===== src/rtl/alu_req_arbiter.sv =====
// Two-requester round-robin front end for the shared ALU.
// One command in flight: issue pulse, bounded wait for result, held response.
module alu_req_arbiter #(
    parameter int WIDTH     = 16,
    parameter int OUT_WIDTH = 32,
    parameter int TIMEOUT   = 4
) (
    input  logic                 CLK,
    input  logic                 RST,
    input  logic                 REQ0_VALID,
    output logic                 REQ0_READY,
    input  logic [3:0]           REQ0_FUNC,
    input  logic [WIDTH-1:0]     REQ0_A,
    input  logic [WIDTH-1:0]     REQ0_B,
    input  logic                 REQ1_VALID,
    output logic                 REQ1_READY,
    input  logic [3:0]           REQ1_FUNC,
    input  logic [WIDTH-1:0]     REQ1_A,
    input  logic [WIDTH-1:0]     REQ1_B,
    output logic                 ALU_EN,
    output logic [3:0]           ALU_FUNC,
    output logic [WIDTH-1:0]     ALU_A,
    output logic [WIDTH-1:0]     ALU_B,
    input  logic [OUT_WIDTH-1:0] ALU_OUT,
    input  logic                 ALU_OUT_VALID,
    output logic                 RSP_VALID,
    input  logic                 RSP_READY,
    output logic                 RSP_ID,
    output logic [OUT_WIDTH-1:0] RSP_DATA,
    output logic                 RSP_ERR,
    output logic                 BUSY
);

    localparam int CW = $clog2(TIMEOUT + 1);
    localparam logic [CW-1:0] TMAX = CW'(TIMEOUT - 1);

    typedef enum logic [1:0] {
        S_IDLE,
        S_ISSUE,
        S_WAIT,
        S_RESP
    } state_t;

    state_t               r_state;
    state_t               w_next;
    logic                 r_ptr;
    logic [CW-1:0]        r_cnt;
    logic                 r_alu_en;
    logic [3:0]           r_alu_func;
    logic [WIDTH-1:0]     r_alu_a;
    logic [WIDTH-1:0]     r_alu_b;
    logic                 r_rsp_valid;
    logic                 r_rsp_id;
    logic [OUT_WIDTH-1:0] r_rsp_data;
    logic                 r_rsp_err;

    logic w_gnt0;
    logic w_gnt1;
    logic w_accept;
    logic w_rsp_hs;
    logic w_tmo;

    // Pointer only matters when both requesters contend.
    assign w_gnt0   = REQ0_VALID && (!REQ1_VALID || !r_ptr);
    assign w_gnt1   = REQ1_VALID && (!REQ0_VALID || r_ptr);
    assign w_accept = (r_state == S_IDLE) && (w_gnt0 || w_gnt1);
    assign w_rsp_hs = r_rsp_valid && RSP_READY;
    assign w_tmo    = (r_cnt == TMAX);

    always_comb begin
        w_next     = r_state;
        REQ0_READY = 1'b0;
        REQ1_READY = 1'b0;
        unique case (r_state)
            S_IDLE: begin
                REQ0_READY = w_gnt0;
                REQ1_READY = w_gnt1;
                if (w_accept) w_next = S_ISSUE;
            end
            S_ISSUE: w_next = S_WAIT;
            S_WAIT: begin
                if (ALU_OUT_VALID || w_tmo) w_next = S_RESP;
            end
            S_RESP: begin
                if (w_rsp_hs) w_next = S_IDLE;
            end
            default: w_next = S_IDLE;
        endcase
    end

    always_ff @(posedge CLK or posedge RST) begin
        if (RST) r_state <= S_IDLE;
        else     r_state <= w_next;
    end

    always_ff @(posedge CLK or posedge RST) begin
        if (RST) begin
            r_ptr       <= 1'b0;
            r_cnt       <= '0;
            r_alu_en    <= 1'b0;
            r_alu_func  <= '0;
            r_alu_a     <= '0;
            r_alu_b     <= '0;
            r_rsp_valid <= 1'b0;
            r_rsp_id    <= 1'b0;
            r_rsp_data  <= '0;
            r_rsp_err   <= 1'b0;
        end else begin
            r_alu_en <= w_accept;
            unique case (r_state)
                S_IDLE: begin
                    if (w_accept) begin
                        r_alu_func <= w_gnt1 ? REQ1_FUNC : REQ0_FUNC;
                        r_alu_a    <= w_gnt1 ? REQ1_A : REQ0_A;
                        r_alu_b    <= w_gnt1 ? REQ1_B : REQ0_B;
                        r_rsp_id   <= w_gnt1;
                    end
                end
                S_ISSUE: r_cnt <= '0;
                S_WAIT: begin
                    // A result in the last wait cycle still beats the timeout.
                    if (ALU_OUT_VALID) begin
                        r_rsp_data  <= ALU_OUT;
                        r_rsp_err   <= 1'b0;
                        r_rsp_valid <= 1'b1;
                    end else if (w_tmo) begin
                        r_rsp_data  <= '0;
                        r_rsp_err   <= 1'b1;
                        r_rsp_valid <= 1'b1;
                    end else begin
                        r_cnt <= r_cnt + CW'(1);
                    end
                end
                S_RESP: begin
                    if (w_rsp_hs) begin
                        r_rsp_valid <= 1'b0;
                        r_ptr       <= ~r_rsp_id;
                    end
                end
                default: ;
            endcase
        end
    end

    assign ALU_EN    = r_alu_en;
    assign ALU_FUNC  = r_alu_func;
    assign ALU_A     = r_alu_a;
    assign ALU_B     = r_alu_b;
    assign RSP_VALID = r_rsp_valid;
    assign RSP_ID    = r_rsp_id;
    assign RSP_DATA  = r_rsp_data;
    assign RSP_ERR   = r_rsp_err;
    assign BUSY      = (r_state != S_IDLE);

endmodule


===== config.mk =====
export PLATFORM = ihp-sg13g2
export DESIGN_NAME = alu_req_arbiter
export DESIGN_NICKNAME = d
export VERILOG_FILES = /design/src/rtl/alu_req_arbiter.sv
export SDC_FILE = /design/constraint.sdc
export NUM_CORES = 1
export LEC_CHECK = 0
export BUFFER_PORTS_ARGS = -buffer_cell sg13g2_buf_2
export CAP_MARGIN = 0
export CORE_AREA = 30 30 166 169
export DETAILED_ROUTE_END_ITERATION = 10
export DIE_AREA = 0 0 196 199
export HOLD_SLACK_MARGIN = 0.1
export MAX_ROUTING_LAYER = Metal4
export PLACE_DENSITY = 0.78
export SKIP_LAST_GASP = 1
export SLEW_MARGIN = 25
export SYNTH_ARGS = -nofsm -noshare
export SYNTH_HDL_FRONTEND = slang
export SYNTH_SLANG_ARGS = --single-unit

===== constraint.sdc =====
create_clock -name CLK -period 2.1 [get_ports CLK]
set_input_delay 0.21 -clock CLK [delete_from_list [all_inputs] [get_ports CLK]]
set_output_delay 0.21 -clock CLK [all_outputs]
set_load 0.01 [all_outputs]

==> metrics.md, run 1 <==
| Metric | Value |
|---|---|
| Setup Fix Bufs, Post-CTS | `0` |
| Largest family of logic cells by synthesized area | `compound AO/OA/AOI/OAI gates` |
| Top cells by area, synth | `sg13g2_dfrbpq_1 (53%), sg13g2_a221oi_1 (7.2%), sg13g2_a21o_1 (5.8%), sg13g2_inv_1 (5.5%), sg13g2_a22oi_1 (5.4%)` |
| Final GP Congestion | `0.7724` |
| ANT nets after route | `0` |
| Number of gates given a new drive strength after cts | `0` |
| Maximum fanout encountered on the critical timing path | `8` |
| Pins over their fanout limit | `1` |
| Worst Setup Start Kind | `register` |
| Final Hold Slack | `0.1170 ns` |
| Synthesized-area fraction occupied by ao, oa, aoi and oai cells | `0.2392` |
| Pin count of the biggest net entering global routing | `17` |
| Post-synthesis to final-layout area growth | `43.81%` |
| Final setup TNS | `0 ns` |
| Number of warnings printed during yosys synthesis | `1` |
| Unrepaired setup endpoints after global routing | `false` |
| Total via count after detailed routing | `4309` |
| Total Nets Final | `846` |
| Metal2 routing resource usage after global routing | `0.1857` |
| Average size of a mapped cell | `16.43 µm²` |
| Crit. End Element | `primary output` |
| Largest clock skew in the final design | `0.003982 ns` |
| Max capacitance violation total | `0` |
| Setup violators final | `0` |
| Core region area | `0.01842 mm²` |
| First-pass GRT wire length | `33.01 mm` |
| Total global routing overflow | `0` |
| F_max | `648.1 MHz` |
| Areal power density over the cells | `563.2 mW/mm²` |
| Share of final-layout standard cells stronger than drive strength 1 | `0.2813` |
| Simple logic cell fraction of the synthesized area | `0.1170` |
| Result of the run | `finished, violations left` |
| Worst-Skew Late Latency | `0.33 ns` |
| Initial Util | `0.3951` |
| Number of synthesized register bits | `78` |
| Cell type with the largest total area after synthesis | `sg13g2_dfrbpq_1` |
| Synth cell types | `24` |
| Data required, critical path | `1.89 ns` |
| Path type of the worst min-delay path | `in -> reg` |
| Number of antenna violations at the first check in global routing | `0` |
| Die X-Extent | `196 µm` |
| Summed instance area of the synthesized netlist | `0.007278 mm²` |
| Combined global-route utilization of all metal layers | `0.1054` |
| Diodes inserted | `0` |
| Number of buffer cells added on primary ports | `184` |
| Number of H-tree levels | `4` |
| Part of the Yosys area used for sequential elements | `0.5252` |
| I/O pin cnt | `185` |
| Failing checks | `fanout limit` |
| Hpwl dp | `17.70 mm` |
| Row cnt | `36` |
| Number of hold violations in the final report | `0` |
| Post-synthesis cell count | `443` |
| Crit Path Category | `reg -> out` |
| Vert. Die Dim | `199 µm` |
| Worst Tran Pin Value | `0.2724 ns` |
| Utilization after layout | `0.5682` |
| Primary FF master, synth | `sg13g2_dfrbpq_1` |
| Number of search-and-repair iterations in the first detailed-routing pass | `4` |
| Clock buffers created by TritonCTS | `17` |
| Metal4 Resource Use GR | `0.0007975` |
| Final critical-path share of the clock period | `0.7347` |
| Number of DRC violations after detailed-routing iteration 0 | `330` |
| P_leak | `584.2 nW` |
| Worst slew margin relative to its limit | `0.8914` |
| Net count of the mapped netlist | `553` |
| Maximum resistive drop on vdd | `9.384 mV` |
| Final number of max-transition violations | `0` |
| Clock transition at the registers of the reported paths | `0.03 ns` |
| Die area | `0.03900 mm²` |
| FILL cells | `973` |
| Routed wire per std cell | `30.80 µm` |
| # hold bufs at CTS | `64` |
| Busiest layer in global routing | `Metal2` |
| Xor/xnor cell area share of the yosys netlist | `0` |
| Data arrival time of the worst path | `1.33 ns` |
| CTS tree | `done` |
| Fraction of synthesized cell area taken by the top area cell type | `0.5252` |
| Buffer levels on the longest clock path | `2` |
| Remaining routing DRC violations | `0` |
| Total wire length after detailed routing | `22.67 mm` |
| Metal3 demand-to-capacity share in global routing | `0.1241` |
| Clock Tree Root | `sg13g2_buf_4` |
| Portion of netlist area occupied by mux cells | `0` |
| Number of tapcells | `0` |
| Final period demand of the worst path | `1.543 ns` |
| Num Clock Sinks | `78` |
| Via count of the first global-routing pass | `4455` |
| Avg Vias per Cell | `5.855` |
## area by class of cell
| type | instances | area (µm²) | area share |
|---|---|---|---|
| flip-flops and latches | 78 | 3821 | 0.3651 |
| repair buffers | 314 | 3231 | 0.3088 |
| multi-input cells | 249 | 2593 | 0.2477 |
| inverters | 76 | 417.3 | 0.03988 |
| clock buffers | 17 | 391.9 | 0.03745 |
| clock inverters | 2 | 10.89 | 0.001040 |
## state kept, by name (all words and copies together) (netlist names)
name       cells
r_state        2
RSP_ERR        1
ALU_B         16
r_ptr          1
ALU_A         16
ALU_EN         1
RSP_DATA      32
RSP_ID         1
RSP_VALID      1
ALU_FUNC       4
r_cnt          3
## cell usage in the layout, fill, tap and decap left out, types with 16 or more instances in the layout
cell type	instances
sg13g2_a21o_1	33
sg13g2_a221oi_1	36
sg13g2_a22oi_1	36
sg13g2_and2_1	41
sg13g2_buf_1	60
sg13g2_buf_2	186
sg13g2_buf_8	16
sg13g2_dfrbpq_1	78
sg13g2_dlygate4sd3_1	67
sg13g2_inv_1	76
sg13g2_nor2_1	36
sg13g2_o21ai_1	41
## worst max-delay path: stages (launching register included)
cell and delay [ns]:
sg13g2_dfrbpq_1 0.26, sg13g2_nor2_2 0.08, sg13g2_inv_1 0.14, sg13g2_buf_1 0.20, sg13g2_buf_1 0.18, sg13g2_buf_2 0.13
## stage by stage
| step | worst slack, ns | std cells | area (µm²) | power (mW) |
|---|---|---|---|---|
| 5_1_grt | 0.4494 | 736 | 10470 | 6.207 |
| 4_1_cts | 0.5516 | 733 | 10420 | 5.920 |
| 3_3_place_gp | 0.8782 | 650 | 8969 | 4.808 |
| 3_5_place_dp | 0.7868 | 650 | 8969 | 4.878 |
| 6_report | 0.5571 | 736 | 10470 | 5.894 |
| 2_1_floorplan | 0.3276 | 443 | 7278 | 4.047 |
## cells in the mapped netlist, types with 3 or more instances
master / n
sg13g2_buf_8: 4
sg13g2_nand2_1: 5
sg13g2_nand2b_1: 3
sg13g2_a221oi_1: 36
sg13g2_a21o_1: 33
sg13g2_inv_1: 74
sg13g2_nor2_1: 36
sg13g2_and2_1: 41
sg13g2_a22oi_1: 36
sg13g2_buf_4: 9
sg13g2_buf_2: 14
sg13g2_dfrbpq_1: 78
sg13g2_and4_1: 3
sg13g2_buf_1: 13
sg13g2_o21ai_1: 41
sg13g2_a21oi_1: 4
sg13g2_nor3_1: 4
## routing by layer
layer	part of all wire	up-vias	wire [µm]
Metal2	0.51	2014	11610
Metal1	-	2167	-
Metal4	0.028	0	646
Metal5	0	-	0
Metal3	0.46	128	10410
## path summary, 6_finish.rpt
check / end / slack (ns) / depth (start not counted) / startpoint
worst max-delay path: BUSY / 0.56 / 5 / r_state[1]$_DFFE_PP0P_
worst min-delay path: RSP_DATA[2]$_DFFE_PP0P_ / 0.12 / 4 / ALU_OUT[2]
worst max register to register: ALU_A[1]$_DFFE_PP0P_ / 0.87 / 5 / r_ptr$_DFFE_PP0P_
min in group asynchronous: RSP_DATA[15]$_DFFE_PP0P_ / 0.20 / 2 / RST
max in group asynchronous: ALU_A[10]$_DFFE_PP0P_ / 1.36 / 4 / RST
worst min register to register: ALU_B[12]$_DFFE_PP0P_ / 0.30 / 2 / ALU_B[12]$_DFFE_PP0P_
## logic make-up (layout without fill, tap and decap cells)
group / count (synthesis) / count (layout)
flip-flops: 78 / 78
AND/OR/NAND/NOR: 99 / 99
buffers and inverters: 116 / 409
AO/OA/AOI/OAI: 150 / 150
## power breakdown
part,total [mW],switching [mW],internal [mW]
Combinational,1.75,0.923,0.822
Clock,0.955,0.378,0.576
Sequential,3.19,0.261,2.93
(Power assumes the default switching activity.)
==> inputs of run 2 (changes only) <==
clock period = 1.53 ns   (was 2.1 ns; I/O delays follow)
==> metrics.md, run 2 (synthesized netlist as in run 1, its figures left out) <==
| Metric | Value |
|---|---|
| Result of the run | `finished, violations left` |
| First-pass GRT wire length | `33.51 mm` |
| Areal power density over the cells | `764.1 mW/mm²` |
| Bufs and invs on worst path | `3` |
| Final number of max-transition violations | `0` |
| Maximum resistive drop on vdd | `7.222 mV` |
| Most frequent standard cell in the layout excluding fill and tap cells | `sg13g2_buf_2` |
| Reg2Reg Setup Slack | `0.39 ns` |
| Share of final-layout standard cells stronger than drive strength 1 | `0.2770` |
| Detailed-routed wire length on Metal4 | `843 µm` |
| Worst-Skew Late Latency | `0.34 ns` |
| Via count of the first global-routing pass | `4457` |
| Metal3 WL | `10.63 mm` |
| Final GP Congestion | `0.7706` |
| Largest delay contributor family on the critical path | `buffers and inverters` |
| I/O pin cnt | `185` |
| Vert. Die Dim | `199 µm` |
| FILL cells | `953` |
| Pin count of the biggest net entering global routing | `17` |
| Worst flop-to-flop path startpoint | `r_state[1]$_DFFE_PP0P_` |
| Number of search-and-repair iterations in the first detailed-routing pass | `5` |
| Hpwl dp | `17.59 mm` |
| Clock buffers created by TritonCTS | `17` |
| Combined global-route utilization of all metal layers | `0.1080` |
| CTS tree | `done` |
| Number of buffer cells added on primary ports | `184` |
| Total via count after detailed routing | `4410` |
| Filler-free cell count of the finished design | `751` |
| CP Launch Point | `r_state[1]$_DFFE_PP0P_` |
| Remaining routing DRC violations | `0` |
| Max capacitance violation total | `0` |
| Number of H-tree levels | `4` |
| Cell at the slowest stage of the critical path | `sg13g2_dfrbpq_1` |
| Path type of the worst min-delay path | `in -> reg` |
| Clock transition at the registers of the reported paths | `0.03 ns` |
| Num Clock Sinks | `78` |
| Failing checks | `fanout limit` |
| Initial Util | `0.3951` |
| Post-synthesis to final-layout area growth | `45.90%` |
| Number of tapcells | `0` |
| Setup violators final | `0` |
| Maximum fanout encountered on the critical timing path | `7` |
| Number of hold violations in the final report | `0` |
| Crit Path Category | `reg -> out` |
| ANT nets after route | `0` |
| Total wire length after detailed routing | `23.08 mm` |
| Core region area | `0.01842 mm²` |
| Crit. End Element | `primary output` |
| Number of antenna violations at the first check in global routing | `0` |
| Total Nets Final | `861` |
| Die X-Extent | `196 µm` |
| Routed wire per std cell | `30.73 µm` |
| Clock Tree Root | `sg13g2_buf_4` |
| Die area | `0.03900 mm²` |
| P_leak | `578.5 nW` |
| Row cnt | `36` |
| F_max | `753.8 MHz` |
| Data arrival time of the worst path | `1.17 ns` |
| Pins over their fanout limit | `1` |
| Number of DRC violations after detailed-routing iteration 0 | `252` |
| Final critical-path share of the clock period | `0.8671` |
| Number of flip-flops in the largest register | `32` |
| Utilization after layout | `0.5764` |
| Worst Setup Start Kind | `register` |
| Cell-by-cell trace of the critical path | `nor2_2 > inv_1 > buf_1 > nor3_1 > buf_2` |
| Number of cells in the design after placement | `660` |
| Data required, critical path | `1.38 ns` |
| Unrepaired setup endpoints after global routing | `false` |
| Final period demand of the worst path | `1.327 ns` |
| Avg Vias per Cell | `5.872` |
| Total global routing overflow | `0` |
| Hold Startpoint | `REQ1_A[7]` |
| Final setup TNS | `0 ns` |
| Most frequent cells in the layout | `sg13g2_buf_2 (186), sg13g2_dfrbpq_1 (78), sg13g2_inv_1 (75)` |
| Worst slew margin relative to its limit | `0.8566` |
| Critical path's largest stage delay | `0.23 ns` |
| Worst Tran Pin Value | `0.3594 ns` |
| Largest clock skew in the final design | `0.003541 ns` |
| Diodes inserted | `0` |
| Buffer levels on the longest clock path | `2` |
| Wire length on Metal2 | `11.61 mm` |
| Setup Fix Bufs, Post-CTS | `0` |
-- run 2: worst paths after layout --
kind	end	depth (start not counted)
worst max-delay path	REQ1_READY	5
min in group asynchronous	RSP_DATA[31]$_DFFE_PP0P_	3
worst min register to register	ALU_B[15]$_DFFE_PP0P_	2
max in group asynchronous	ALU_B[1]$_DFFE_PP0P_	5
worst min-delay path	ALU_A[7]$_DFFE_PP0P_	4
worst max register to register	RSP_DATA[26]$_DFFE_PP0P_	4
-- run 2: layout make-up --
cell class	instances	area, µm²	area share
timing repair buffer	329	3378	0.3182
inverter	76	419.1	0.03947
sequential	78	3821	0.3599
clock inverter	2	10.89	0.001025
clock buffer	17	391.9	0.03691
multi-input combinational	249	2596	0.2445
-- run 2: worst min-delay path, cell delays in order --
cell and delay [ns]:
sg13g2_buf_2 0.05, sg13g2_and2_1 0.08, sg13g2_a221oi_1 0.07, sg13g2_a22oi_1 0.05
-- run 2: routing by layer --
| metal | GRT usage | vias to the layer above | share of wire |
|---|---|---|---|
| Metal5 | - | - | 0 |
| Metal4 | 0.001595 | 0 | 0.037 |
| Metal3 | 0.1259 | 173 | 0.46 |
| Metal2 | 0.1912 | 2044 | 0.50 |
| Metal1 | - | 2193 | - |
-- run 2: through the flow --
stage / worst slack (ns) / total power, mW / hold slack [ns] / area [µm²]
3_5_place_dp: 0.3115 / 6.711 / 0.2884 / 9036
6_report: 0.2033 / 8.113 / 0.1384 / 10620
2_1_floorplan: 0.4906 / 5.547 / 0.2628 / 7279
4_1_cts: 0.05719 / 8.142 / 0.1197 / 10610
5_1_grt: 0.1260 / 8.524 / 0.1179 / 10620
3_3_place_gp: 0.3784 / 6.612 / 0.2852 / 9036
-- run 2: power breakdown --
part           switching (mW)  total, mW  internal (mW)
registers               0.337       4.36           4.02
clock network           0.518       1.31          0.791
logic                    1.29       2.44           1.15
total                    2.15       8.11           5.97
-- run 2: what timing repair did --
action                                 in CTS  in global routing
setup endpoints to repair                   0                  1
endpoints found under the hold margin      74                  0
hold buffers                               72                  0
resized for setup                           0                  1
